**config.mk**
```make
export PLATFORM = asap7
export DESIGN_NAME = sprite_bank_writer_flat
export DESIGN_NICKNAME = d
export VERILOG_FILES = /design/src/rtl/sprite_bank_writer_if.sv /design/src/rtl/sprite_bank_writer.sv /design/src/flat_wrapper.sv
export SDC_FILE = /design/constraint.sdc
export NUM_CORES = 1
export LEC_CHECK = 0
export BUFFER_PORTS_ARGS = -buffer_cell BUFx3_ASAP7_75t_R
export CAP_MARGIN = 20
export CORE_MARGIN = 1.5
export CORE_UTILIZATION = 40
export CORNER = WC
export CTS_CLUSTER_SIZE = 14
export DETAILED_ROUTE_END_ITERATION = 10
export PLACE_DENSITY = 0.57
export SLEW_MARGIN = 15
export SYNTH_ARGS = -nofsm -noshare
export SYNTH_HDL_FRONTEND = slang
export SYNTH_SLANG_ARGS = --single-unit
export TNS_END_PERCENT = 50
```
**constraint.sdc**
```tcl
# times in ps, capacitances in fF
create_clock -name clk -period 1288 [get_ports clk]
set_clock_uncertainty 15 [all_clocks]
set_input_delay 257.6 -clock clk [delete_from_list [all_inputs] [get_ports clk]]
set_output_delay 257.6 -clock clk [all_outputs]
set_load 1 [all_outputs]
```
**src/rtl/sprite_bank_writer_if.sv**
```systemverilog
// Sprite bank writer bus interface.
// Purpose: bundles the processor-side write request signals, the blanking
// input and the bank write port of the sprite register bank writer.
// Ports (signals):
//   wr_req/wr_addr/wr_data  processor write request (master -> slave)
//   wr_ack/wr_rej           accept/reject pulses (slave -> master)
//   full, busy              FIFO / controller status
//   blank                   display blanking indicator (master -> slave)
//   compare                 comparators forced idle while bank is written
//   bank_we/addr/data       bank write port
interface sprite_bank_writer_if #(
  parameter int ADDR_W   = 5,
  parameter int SIZE_REG = 32
);
  logic                wr_req;
  logic [ADDR_W-1:0]   wr_addr;
  logic [SIZE_REG-1:0] wr_data;
  logic                wr_ack;
  logic                wr_rej;
  logic                full;
  logic                blank;
  logic                compare;
  logic                bank_we;
  logic [ADDR_W-1:0]   bank_addr;
  logic [SIZE_REG-1:0] bank_data;
  logic                busy;

  modport master (
    output wr_req, wr_addr, wr_data, blank,
    input  wr_ack, wr_rej, full, compare, bank_we, bank_addr, bank_data, busy
  );

  modport slave (
    input  wr_req, wr_addr, wr_data, blank,
    output wr_ack, wr_rej, full, compare, bank_we, bank_addr, bank_data, busy
  );
endinterface

```
**src/rtl/sprite_bank_writer.sv**
```systemverilog
// Sprite register bank write-side controller.
// Purpose: validates sprite register updates, buffers them in a small FIFO
// and commits them to the bank only during display blanking, holding
// `compare` high around the commit burst so comparators stay idle.
// Ports:
//   clk    rising-edge clock
//   reset  asynchronous active-high reset
//   bus    sprite_bank_writer_if.slave (request, status and bank write port)
module sprite_bank_writer #(
  parameter int SIZE_REG   = 32,
  parameter int ADDR_W     = 5,
  parameter int FIFO_DEPTH = 4,
  parameter int X_MAX      = 639,
  parameter int Y_MAX      = 479
) (
  input logic                 clk,
  input logic                 reset,
  sprite_bank_writer_if.slave bus
);

  localparam int PTR_W = $clog2(FIFO_DEPTH);
  localparam logic [PTR_W:0] DEPTH_L = (PTR_W + 1)'(FIFO_DEPTH);
  localparam logic [9:0]     X_MAX_L = 10'(X_MAX);
  localparam logic [9:0]     Y_MAX_L = 10'(Y_MAX);

  typedef enum logic [1:0] {IDLE, ARM, WRITE, RELEASE} state_e;

  state_e              state_q, state_d;
  logic [ADDR_W-1:0]   addr_mem_q [FIFO_DEPTH];
  logic [SIZE_REG-1:0] data_mem_q [FIFO_DEPTH];
  logic [PTR_W-1:0]    wptr_q, rptr_q;
  logic [PTR_W:0]      count_q, count_d;
  logic                ack_q, rej_q;

  logic full, empty, coord_ok, push, reject, pop;

  assign full  = (count_q == DEPTH_L);
  assign empty = (count_q == '0);

  // Inactive words bypass the coordinate check entirely.
  assign coord_ok = !bus.wr_data[29] ||
                    ((bus.wr_data[28:19] <= X_MAX_L) && (bus.wr_data[18:9] <= Y_MAX_L));

  // Full is judged on the pre-edge count, so a pop on the same edge never
  // opens room for a push.
  assign push   = bus.wr_req && !full && coord_ok;
  assign reject = bus.wr_req && !full && !coord_ok;
  assign pop    = (state_q == WRITE);

  always_comb begin
    count_d = count_q;
    unique case ({push, pop})
      2'b10:   count_d = count_q + 1'b1;
      2'b01:   count_d = count_q - 1'b1;
      default: count_d = count_q;
    endcase
  end

  // FIFO storage carries no reset; only the pointers and count define contents.
  always_ff @(posedge clk) begin
    if (push) begin
      addr_mem_q[wptr_q] <= bus.wr_addr;
      data_mem_q[wptr_q] <= bus.wr_data;
    end
  end

  always_ff @(posedge clk or posedge reset) begin
    if (reset) begin
      wptr_q  <= '0;
      rptr_q  <= '0;
      count_q <= '0;
      ack_q   <= 1'b0;
      rej_q   <= 1'b0;
      state_q <= IDLE;
    end else begin
      if (push) wptr_q <= wptr_q + 1'b1;
      if (pop)  rptr_q <= rptr_q + 1'b1;
      count_q <= count_d;
      ack_q   <= push;
      rej_q   <= reject;
      state_q <= state_d;
    end
  end

  // Commit sequencing: one guard cycle before and after each burst. The burst
  // continues while entries remain after this edge (a same-edge push counts)
  // and blanking is still asserted.
  always_comb begin
    state_d = state_q;
    unique case (state_q)
      IDLE:    if (!empty && bus.blank) state_d = ARM;
      ARM:     state_d = WRITE;
      WRITE:   state_d = ((count_d != '0) && bus.blank) ? WRITE : RELEASE;
      RELEASE: state_d = IDLE;
      default: state_d = IDLE;
    endcase
  end

  assign bus.wr_ack    = ack_q;
  assign bus.wr_rej    = rej_q;
  assign bus.full      = full;
  assign bus.compare   = (state_q != IDLE);
  assign bus.bank_we   = (state_q == WRITE);
  assign bus.bank_addr = (state_q == WRITE) ? addr_mem_q[rptr_q] : '0;
  assign bus.bank_data = (state_q == WRITE) ? data_mem_q[rptr_q] : '0;
  assign bus.busy      = !empty || (state_q != IDLE);

endmodule

```
**src/flat_wrapper.sv**
```systemverilog
// flat-port wrapper written by rule: the top's interface ports become plain ports
module sprite_bank_writer_flat 
#(
  parameter int SIZE_REG   = 32,
  parameter int ADDR_W     = 5,
  parameter int FIFO_DEPTH = 4,
  parameter int X_MAX      = 639,
  parameter int Y_MAX      = 479
)
  (clk, reset, bus_wr_req, bus_wr_addr, bus_wr_data, bus_blank, bus_wr_ack, bus_wr_rej, bus_full, bus_compare, bus_bank_we, bus_bank_addr, bus_bank_data, bus_busy);
  sprite_bank_writer_if #(.ADDR_W(ADDR_W), .SIZE_REG(SIZE_REG)) bus_i ();
  input logic clk;
  input logic reset;
  input wire logic [$bits(bus_i.wr_req)-1:0] bus_wr_req;
  input wire logic [$bits(bus_i.wr_addr)-1:0] bus_wr_addr;
  input wire logic [$bits(bus_i.wr_data)-1:0] bus_wr_data;
  input wire logic [$bits(bus_i.blank)-1:0] bus_blank;
  output wire logic [$bits(bus_i.wr_ack)-1:0] bus_wr_ack;
  output wire logic [$bits(bus_i.wr_rej)-1:0] bus_wr_rej;
  output wire logic [$bits(bus_i.full)-1:0] bus_full;
  output wire logic [$bits(bus_i.compare)-1:0] bus_compare;
  output wire logic [$bits(bus_i.bank_we)-1:0] bus_bank_we;
  output wire logic [$bits(bus_i.bank_addr)-1:0] bus_bank_addr;
  output wire logic [$bits(bus_i.bank_data)-1:0] bus_bank_data;
  output wire logic [$bits(bus_i.busy)-1:0] bus_busy;
  assign bus_i.wr_req = bus_wr_req;
  assign bus_i.wr_addr = bus_wr_addr;
  assign bus_i.wr_data = bus_wr_data;
  assign bus_i.blank = bus_blank;
  assign bus_wr_ack = bus_i.wr_ack;
  assign bus_wr_rej = bus_i.wr_rej;
  assign bus_full = bus_i.full;
  assign bus_compare = bus_i.compare;
  assign bus_bank_we = bus_i.bank_we;
  assign bus_bank_addr = bus_i.bank_addr;
  assign bus_bank_data = bus_i.bank_data;
  assign bus_busy = bus_i.busy;
  sprite_bank_writer #(.SIZE_REG(SIZE_REG), .ADDR_W(ADDR_W), .FIFO_DEPTH(FIFO_DEPTH), .X_MAX(X_MAX), .Y_MAX(Y_MAX)) u_core (.clk(clk), .reset(reset), .bus(bus_i));
endmodule
```
==> reports/summary.txt, run 1 <==
Worst Setup End Kind -> primary output
Grt total ovfl -> 0
Tcrit/Tclk final -> 0.737
Setup slack, reg-to-reg -> 627 ps
Kind of critical path -> reg -> out
Hold buffer count at CTS -> 0
M2 WL -> 882 um
Async set-reset flop share out of synthesis -> 0.0692
Largest cells by area after synthesis -> DFFHQNx1 42%, NAND2x1 16%, AO21x1 9.6%
Final Instance Area -> 118 um2
DR WL M4 -> 138 um
Lkg Pwr -> 1280 nW
Max-cap violations -> 0
WHS Path Cells -> 2
GR peak layer -> M2
R2R Path End -> u_core.data_mem_q[0][14]$_DFFE_PP_
Htree depth -> 4
Crit path arrival time -> 677 ps
R2R cell count -> 6
CTS buffer count -> 17
Input/output buffers -> 83
Synth top area share -> 0.418
Status -> finished, final reports clean
Detailed Routing Iterations Pass 1 -> 4
Post-DP HPWL -> 1340 um
Crit start category -> flop
Critical path buffers and inverters -> 3
Max Slew Vio Count -> 0
Most frequent cell after synthesis -> NAND2x1
FF-to-FF Start -> u_core.count_q[0]$_DFF_PP0_
Crit path max-delay family -> buffers and inverters
Die Height -> 19.1 um
Ratio of cells with drive above 1 in the final layout -> 0.264
Area delta synth->final -> 13.8%
Yosys top cell by area -> DFFHQNx1
CTS tree -> built
Starting density of the core -> 0.404
Gr usage total -> 0.0700
Root Buffer -> BUFx4
Clock Latency Late Sink -> 124 ps
Worst path required time -> 1015 ps
Postcts setup bufs -> 0
Chip Width -> 19.1 um
Area taken by multi-input logic gates -> 50.2 um2
Number of cells upsized or downsized after cts -> 0
M4 Usage GRT -> 0.0238
RSZ-0062 raised after global routing -> false
Critical path cell sequence -> INVx1, AND3x1, BUFx2, AO33x2, BUFx3
CTS sink cnt -> 159
Final TNS setup -> 0 ps
Slew HR -> 0.216
M3 GRT Util -> 0.141
Hold_sp -> u_core.data_mem_q[3][19]$_DFFE_PP_
Max VDD drop -> 2490 uV
RD Place Congestion -> 0.528
Core ar. -> 255 um2
Final setup fails -> 0
DP Area -> 110 um2
Yosys warning count -> 1
Number of global-route vias before repair -> 6520
Least-Margin Pin Slew -> 251 ps
IO Count -> 84
Initial DRC count -> 185
ANT cells -> 0
Top post-synthesis cells by count -> 187 x NAND2x1, 148 x DFFHQNx1, 113 x AO21x1, 113 x NOR2x1, 42 x OA21x2
Avg Inst Size Synth -> 0.135 um2
Residual DRC -> 0
Yosys cell types -> 26
Synth Register Bits -> 159
Mapped cell area -> 103 um2
Mapped Cells -> 763
Final hold vios -> 0
CTS clk-pin slew, worst paths -> 26 ps
Fmax achieved -> 1050 MHz
HP Class -> reg -> reg
Critical Path Slowest Stage Cell -> AND3x1
Register area -> 47.3 um2
Routed via count -> 6824
Die area -> 364 um2
Period minus WS final -> 950 ps
M2 GRT Util -> 0.158
Final nets -> 868
First-pass GRT wire length -> 3310 um
# fillers -> 1248
Largest net degree at the start of global routing -> 77
Routed len/inst -> 2.20 um
Clk buf depth -> 2
Power Density -> 5760 nW/um2
Top FF cell, synth -> DFFHQNx1
DRT Wirelength -> 2110 um
Slowest stage delay, CP -> 145 ps
Post-synthesis sequential area ratio -> 0.458
Critical Path Fanout Max -> 19
M3 WL post-DR -> 1030 um
Antenna viol nets, final -> 0
Vias per Instance -> 7.12
Row count -> 59
Hold endpoint -> u_core.data_mem_q[3][19]$_DFFE_PP_
worst reg2reg max path: stages, from the launching register on:
cell	delay [ps]
DFFASRHQNx1	123
NAND2x1	60
OA21x2	57
AND4x1	150
BUFx5	151
NOR2x1	53
AO21x1	40
cells by family (layout without fill, tap and decap cells):
group,after synthesis,count (layout),synth area share
buffers and inverters,72,139,0.0554
AO/OA/AOI/OAI,197,197,0.195
AND/OR/NAND/NOR,326,326,0.279
XOR/XNOR,8,8,0.0124
flip-flops,159,159,0.458
other,1,11,0.000424
worst max path at each step:
| stage | start | to | slack, ps | cells past startpoint |
|---|---|---|---|---|
| 2_1_floorplan | u_core.state_q[1]$_DFFE_PP0P_ | bus_bank_addr[0] | 644 | 6 |
| 3_3_place_gp | bus_wr_data[29] | u_core.data_mem_q[0][13]$_DFFE_PP_ | 470 | 7 |
| 3_5_place_dp | bus_wr_data[29] | u_core.data_mem_q[3][2]$_DFFE_PP_ | 465 | 7 |
| 4_1_cts | u_core.state_q[1]$_DFFE_PP0P_ | bus_bank_addr[3] | 335 | 6 |
| 5_1_grt | u_core.state_q[1]$_DFFE_PP0P_ | bus_bank_addr[3] | 305 | 6 |
| 6_report | u_core.state_q[1]$_DFFE_PP0P_ | bus_bank_data[2] | 338 | 5 |
routing by layer:
layer	part of all wire	up-vias
M1	-	2686
M2	0.42	3784
M3	0.49	295
M4	0.065	59
M5	0.028	0
M6	0	0
M7	0	-
cell type report:
cell class / instances / share of cell area
Tap cell: 118 / 0.0293
Sequential cell: 159 / 0.403
Inverter: 13 / 0.00521
Multi-Input combinational cell: 531 / 0.427
Clock buffer: 24 / 0.0516
Clock inverter: 8 / 0.0104
Timing Repair Buffer: 94 / 0.0698
Tie cell: 11 / 0.00409
metrics by stage:
stage                     hold slack, ps  setup WS, ps  std cells  utilization  power [mW]
after global placement              83.7           470        926        0.431       0.548
after detailed placement            84.2           465        926        0.431       0.551
after CTS                           85.1           335        958        0.460       0.681
after floorplan                     80.9           644        773            -       0.496
final                               84.7           338        958        0.460       0.677
after global routing                87.5           305        958        0.460       0.702
sequential cells by signal (all words and copies together) (netlist names):
register           cells
u_core.bus.wr_ack      1
u_core.state_q         2
u_core.count_q         3
u_core.rptr_q          2
u_core.addr_mem_q     20
u_core.bus.wr_rej      1
u_core.wptr_q          2
u_core.data_mem_q    128
cells in the final DEF, fill, tap and decap left out, drive strengths merged:
cell         n
AO21       113
OR5          1
AND2         7
OA21        42
OR3          7
AO32         2
DFFHQN     148
NOR3         1
OAI21        2
TIEHI       11
DFFASRHQN   11
XNOR2        7
CKINVDC      2
NAND2      187
AO33        36
OA211        2
XOR2         1
AND4         6
BUF        118
OR4          2
INV         19
NOR2       113
AND5         1
AND3         1
power by group:
part | switching [mW] | internal (mW) | leakage, nW | total, mW
Sequential | 0.0500 | 0.223 | 487 | 0.273
Combinational | 0.121 | 0.151 | 654 | 0.273
Clock | 0.0477 | 0.0829 | 144 | 0.131
Total | 0.219 | 0.457 | 1280 | 0.677
(Power assumes the default switching activity.)
==> inputs of run 2 (changes only) <==
==> constraint.sdc (replaced) <==
# times in ps, capacitances in fF
create_clock -name clk -period 925 [get_ports clk]
set_clock_uncertainty 15 [all_clocks]
set_input_delay 185 -clock clk [delete_from_list [all_inputs] [get_ports clk]]
set_output_delay 185 -clock clk [all_outputs]
set_load 1 [all_outputs]
==> run 2 against run 1 <==
Via count decreased by 0.25%. Critical path type unchanged. Utilization increased by 0.097 points. Largest cell class unchanged. Non-clock buffer count increased by 1. First-iteration DRC count decreased by 3.2%. Cell count increased by 0.10%. Worst hold slack got worse by 6.6 ps. Clock power increased by 40%. Routed wire length increased by 0.52%.
==> reports/summary.txt, run 2 (synthesized netlist as in run 1, its figures left out) <==
M2 GRT Util -> 0.160 (+0.00277)
Least-Margin Pin Slew -> 241 ps (-9.89 ps)
Core ar. -> 255 um2 (unchanged)
Clock Latency Late Sink -> 124 ps (about the same)
GR peak layer -> M2
CP Launch Point -> u_core.state_q[1]$_DFFE_PP0P_
Row count -> 59 (unchanged)
Routed len/inst -> 2.21 um (+0.42%)
M4 Usage GRT -> 0.0211 (-0.00267)
ANT cells -> 0 (unchanged)
Final setup fails -> 0 (unchanged)
Critical path cell sequence -> INVx1, AND3x1, BUFx3, AO33x2, BUFx3
IO Count -> 84 (unchanged)
HP Class -> in -> async
Die Height -> 19.1 um (unchanged)
Power Density -> 8020 nW/um2 (+39%)
Tcrit/Tclk final -> 0.898
Final nets -> 869 (+0.12%)
Initial DRC count -> 179 (-3.2%)
Grt total ovfl -> 0 (unchanged)
Gr usage total -> 0.0701 (about the same)
Final worst setup slack -> 94.7 ps (-244 ps)
Crit path depth -> 5 (unchanged)
Detailed Routing Iterations Pass 1 -> 4 (unchanged)
Lkg Pwr -> 1290 nW (+0.77%)
CP most frequent cell -> BUFx3
Slew HR -> 0.246 (+0.0309)
Root Buffer -> BUFx4
Number of global-route vias before repair -> 6487 (-0.51%)
Max VDD drop -> 3360 uV (+35%)
Critical Path Slowest Stage Cell -> DFFASRHQNx1
Max Slew Vio Count -> 0 (unchanged)
Hold WS -> 78.1 ps (-6.60 ps)
FF-to-FF Start -> u_core.count_q[0]$_DFF_PP0_
Critical Path Fanout Max -> 24 (+5)
Crit path max-delay family -> buffers and inverters
Final TNS setup -> 0 ps (unchanged)
Chip Width -> 19.1 um (unchanged)
Residual DRC -> 0 (unchanged)
Status -> finished, final reports clean
Setup slack, reg-to-reg -> 331 ps (-296 ps)
Routed via count -> 6807 (-0.25%)
Max-cap violations -> 0 (unchanged)
First-pass GRT wire length -> 3300 um (-0.15%)
Area delta synth->final -> 14.1%
R2R cell count -> 6 (unchanged)
Largest net degree at the start of global routing -> 77 (unchanged)
Final Util -> 0.461 (+0.000970)
RSZ-0062 raised after global routing -> false
Ratio of cells with drive above 1 in the final layout -> 0.265 (+0.000875)
Worst path required time -> 725 ps (-290 ps)
Top reg by flops -> u_core.data_mem_q
Kind of critical path -> reg -> out
Worst Setup End Kind -> primary output
Critical path buffers and inverters -> 3 (unchanged)
Starting density of the core -> 0.404 (unchanged)
Place WS -> 228 ps (-237 ps)
Period minus WS final -> 830 ps
Crit path arrival time -> 630 ps (-47 ps)
# fillers -> 1234 (-1.1%)
CTS tree -> built
RD Place Congestion -> 0.529 (about the same)
Placed insts -> 927 (+0.11%)
Most frequent cells in the layout -> 187 x NAND2x1, 148 x DFFHQNx1, 113 x NOR2x1, 113 x AO21x1, 88 x BUFx3
CTS clk-pin slew, worst paths -> 25 ps (about the same)
Crit start category -> flop
Hold buffer count at CTS -> 0 (unchanged)
Largest regs -> u_core.data_mem_q: 128 flops, u_core.addr_mem_q: 20 flops, u_core.count_q: 3 flops
Antenna viol nets, final -> 0 (unchanged)
Clk buf depth -> 2 (unchanged)
Slowest stage delay, CP -> 123 ps (-22 ps)
CTS sink cnt -> 159 (unchanged)
Final hold vios -> 0 (unchanged)
Post-DP HPWL -> 1340 um (-0.22%)
Fmax achieved -> 1200 MHz
Vias per Instance -> 7.10 (-0.35%)
M3 GRT Util -> 0.140 (-0.00163)
DRT Wirelength -> 2120 um (+0.52%)
Max FFs per register -> 128 (unchanged)
Input/output buffers -> 83 (unchanged)
CTS buffer count -> 17 (unchanged)
Final Non-Filler Cells -> 959 (+0.10%)
Die area -> 364 um2 (unchanged)
Most common cell after layout, fill and taps aside -> NAND2x1
Postcts setup bufs -> 0 (unchanged)
Htree depth -> 4 (unchanged)
Number of cells upsized or downsized after cts -> 0 (unchanged)
-- run 2: cell types whose count changed in the layout (fill, tap and decap cells not counted), sizes merged --
cell / previous run / this run
INV: 19 / 18
BUF: 118 / 120
-- run 2: where the power goes --
part | leakage (nW) | internal [mW] | switching [mW] | total, mW
combinational | 663 | 0.212 | 0.168 | 0.381
sequential | 487 | 0.310 | 0.0697 | 0.380
clock | 145 | 0.116 | 0.0674 | 0.184
-- run 2: stage by stage --
step                      instance area (um2)  power [mW]
after floorplan                           104       0.690
after global placement                    110       0.763
after detailed placement                  110       0.768
after CTS                                 118       0.951
after global routing                      118       0.979
final                                     118       0.945
-- run 2: worst register-to-register path: stages, from the launching register on --
cell and delay (ps):
DFFASRHQNx1 126, NAND2x1 61, OA21x2 58, AND4x1 126, BUFx3 113, NOR2x1 50, AO21x1 39
-- run 2: per-layer routing --
metal / wire length, um / part of all wire
M7: 0 / 0
M6: 0 / 0
M5: 67 / 0.032
M4: 145 / 0.068
M3: 1020 / 0.48
M2: 885 / 0.42
-- run 2: final timing paths --
kind | endpoint
max | bus_bank_addr[0]
min | u_core.bus.wr_ack$_DFF_PP0_
max reg2reg | u_core.data_mem_q[2][21]$_DFFE_PP_
min reg2reg | u_core.data_mem_q[3][12]$_DFFE_PP_
max in group asynchronous | u_core.wptr_q[1]$_DFFE_PP0P_
min in group clk | u_core.data_mem_q[1][5]$_DFFE_PP_
-- run 2: layout make-up --
cell class | count | area, um2 | area share
multi-input combinational | 531 | 50.2 | 0.426
timing repair buffer | 95 | 8.44 | 0.0717
clock inverter | 7 | 1.17 | 0.00990
sequential | 159 | 47.3 | 0.402
tie | 11 | 0.481 | 0.00409
clock buffer | 25 | 6.14 | 0.0521
tap | 118 | 3.44 | 0.0292
inverter | 13 | 0.612 | 0.00520
==> inputs of run 3 (changes only) <==
--- a/config.mk
+++ b/config.mk
@@ -12,8 +12,7 @@
 export CORNER = WC
 export CTS_CLUSTER_SIZE = 14
 export DETAILED_ROUTE_END_ITERATION = 10
-export PLACE_DENSITY = 0.57
-export SLEW_MARGIN = 15
+export SLEW_MARGIN = 20
 export SYNTH_ARGS = -nofsm -noshare
 export SYNTH_HDL_FRONTEND = slang
 export SYNTH_SLANG_ARGS = --single-unit
==> run 3 against run 2 <==
Combinational power about the same. Final area is 0.73% lower. Fmax up 0.78%. Sequential share of layout area rose by 0.30 points. Worst hold slack gained 2.3 ps. Routed wire length fell by 2.4%. Register-to-register slack improved by 57 ps. Utilization down 0.34 points. Largest cell class unchanged. Largest power group is now registers. Highest routed layer unchanged.
==> reports/summary.txt, run 3 (synthesized netlist as in run 1, its figures left out) <==
Status -> finished, final reports clean
Die Height -> 19.1 um (unchanged)
Net Sw Power -> 301 uW (-1.5%)
Final hold vios -> 0 (unchanged)
Ratio of cells with drive above 1 in the final layout -> 0.269 (+0.00348)
First-pass GRT wire length -> 3280 um (-0.55%)
Residual DRC -> 0 (unchanged)
Number of cells upsized or downsized after cts -> 0 (unchanged)
CTS clk-pin slew, worst paths -> 25 ps (about the same)
Vias per Instance -> 7.09 (-0.17%)
Worst Setup End Kind -> primary output
IO Count -> 84 (unchanged)
Row count -> 59 (unchanged)
Crit path arrival time -> 624 ps (-6 ps)
Slew HR -> 0.259 (+0.0122)
CTS sink cnt -> 159 (unchanged)
Htree depth -> 4 (unchanged)
Max FFs per register -> 128 (unchanged)
HP Class -> in -> reg
Period minus WS final -> 824 ps (-6.41 ps)
RSZ-0062 raised after global routing -> false
Starting density of the core -> 0.404 (unchanged)
Root Buffer -> BUFx4
Postcts setup bufs -> 0 (unchanged)
CTS tree -> built
Initial DRC count -> 135 (-25%)
Hold WS -> 80.4 ps (+2.35 ps)
Core ar. -> 255 um2 (unchanged)
Worst path required time -> 725 ps (about the same)
Post-DP HPWL -> 1360 um (+1.7%)
Max-cap violations -> 0 (unchanged)
Max Slew Vio Count -> 0 (unchanged)
CTS buffer count -> 17 (unchanged)
Chip Width -> 19.1 um (unchanged)
Final TNS setup -> 0 ps (unchanged)
Routed len/inst -> 2.15 um (-2.8%)
Largest net degree at the start of global routing -> 77 (unchanged)
Grt total ovfl -> 0 (unchanged)
Input/output buffers -> 83 (unchanged)
Clk buf depth -> 2 (unchanged)
Largest regs -> u_core.data_mem_q: 128 flops, u_core.addr_mem_q: 20 flops, u_core.count_q: 3 flops
M3 WL post-DR -> 987 um (-3.2%)
M2 WL -> 867 um (-2.0%)
Tcrit/Tclk final -> 0.891 (-0.00692)
Top reg by flops -> u_core.data_mem_q
Final setup fails -> 0 (unchanged)
Most frequent cells in the layout -> 187 x NAND2x1, 148 x DFFHQNx1, 113 x NOR2x1, 113 x AO21x1, 87 x BUFx3
Fmax achieved -> 1210 MHz (+0.78%)
Power Density -> 7820 nW/um2 (-2.6%)
Antenna viol nets, final -> 0 (unchanged)
Reg power frac -> 0.416 (+0.014)
Kind of critical path -> reg -> out
Detailed Routing Iterations Pass 1 -> 5 (+1)
Clock Latency Late Sink -> 122 ps (about the same)
Switching share of power -> 0.329 (+0.00598)
Gr usage total -> 0.0689 (-0.00120)
Area delta synth->final -> 13.2%
RD Place Congestion -> 0.552 (+4.3%)
P_int -> 612 uW (-4.1%)
Clk network pwr share -> 0.166 (-0.029)
Lkg Pwr -> 1280 nW (-0.75%)
Least-Margin Pin Slew -> 237 ps (-3.89 ps)
Final nets -> 873 (+0.46%)
Die area -> 364 um2 (unchanged)
Number of global-route vias before repair -> 6415 (-1.1%)
ANT cells -> 0 (unchanged)
Combinational Power Share -> 0.417 (+0.014)
Critical Path Fanout Max -> 22 (-8.3%)
Hold buffer count at CTS -> 0 (unchanged)
Crit start category -> flop
DRT Wirelength -> 2070 um (-2.4%)
DR WL M4 -> 159 um (+9.7%)
Routed via count -> 6824 (+0.25%)
Most common cell after layout, fill and taps aside -> NAND2x1
Max VDD drop -> 2280 uV (-32%)
run 3: cell count changes in the layout (fill, tap and decap cells not counted), moves of 2 or more:
cell,before,now
INVx5,1,3
BUFx12f,0,2
BUFx2,5,8
BUFx4f,0,2
BUFx24,6,2
INVx6,3,1
INVx3,1,3
run 3: worst max-delay path, cell delays in order (launching register included):
cell	delay [ps]
DFFASRHQNx1	117
INVx1	48
NAND2x1	46
NOR2x1	88
BUFx3	87
AO33x2	79
BUFx3	30
run 3: per-layer routing:
metal | track usage | part of all wire | vias up
M7 | 0 | 0 | -
M6 | 0 | 0 | 0
M5 | 0.0157 | 0.025 | 0
M4 | 0.0228 | 0.077 | 52
M3 | 0.138 | 0.48 | 335
M2 | 0.159 | 0.42 | 3741
M1 | - | - | 2696
run 3: metrics by stage:
step	worst slack, ps	cell area, um2	util	total power, mW	std cells
after floorplan	354	104	-	0.690	773
after global placement	244	111	0.433	0.764	929
after detailed placement	235	111	0.433	0.767	929
after CTS	100	116	0.456	0.918	961
after global routing	75.6	117	0.458	0.948	963
final	101	117	0.458	0.914	963
run 3: worst paths after layout:
path,cells past startpoint,startpoint,slack [ps],to
worst max register to register,6,u_core.count_q[0]$_DFF_PP0_,388,u_core.data_mem_q[2][23]$_DFFE_PP_
worst min-delay path,2,bus_wr_data[24],80,u_core.data_mem_q[2][24]$_DFFE_PP_
worst max-delay path,6,u_core.state_q[1]$_DFFE_PP0P_,101,bus_bank_data[22]
worst min register to register,2,u_core.data_mem_q[3][23]$_DFFE_PP_,84,u_core.data_mem_q[3][23]$_DFFE_PP_
max in group asynchronous,2,reset,765,u_core.rptr_q[0]$_DFFE_PP0P_
min in group asynchronous,2,reset,85,u_core.bus.wr_ack$_DFF_PP0_
run 3: power groups by stage:
| stage | clock [mW] | sequential, mW | combinational (mW) |
|---|---|---|---|
| floorplan | 0 | 0.376 | 0.314 |
| global placement | 0 | 0.385 | 0.379 |
| detailed placement | 0 | 0.386 | 0.381 |
| CTS | 0.154 | 0.381 | 0.383 |
| global route | 0.159 | 0.386 | 0.403 |
| finish | 0.152 | 0.381 | 0.381 |
run 3: area by class of cell:
| class | instances | area, um2 |
|---|---|---|
| timing repair buffer | 99 | 9.07 |
| multi-input combinational | 531 | 50.2 |
| clock buffer | 24 | 4.83 |
| sequential | 159 | 47.3 |
| tie | 11 | 0.481 |
| inverter | 13 | 0.612 |
| clock inverter | 8 | 0.991 |
| tap | 118 | 3.44 |
| fill | 1232 | 139 |
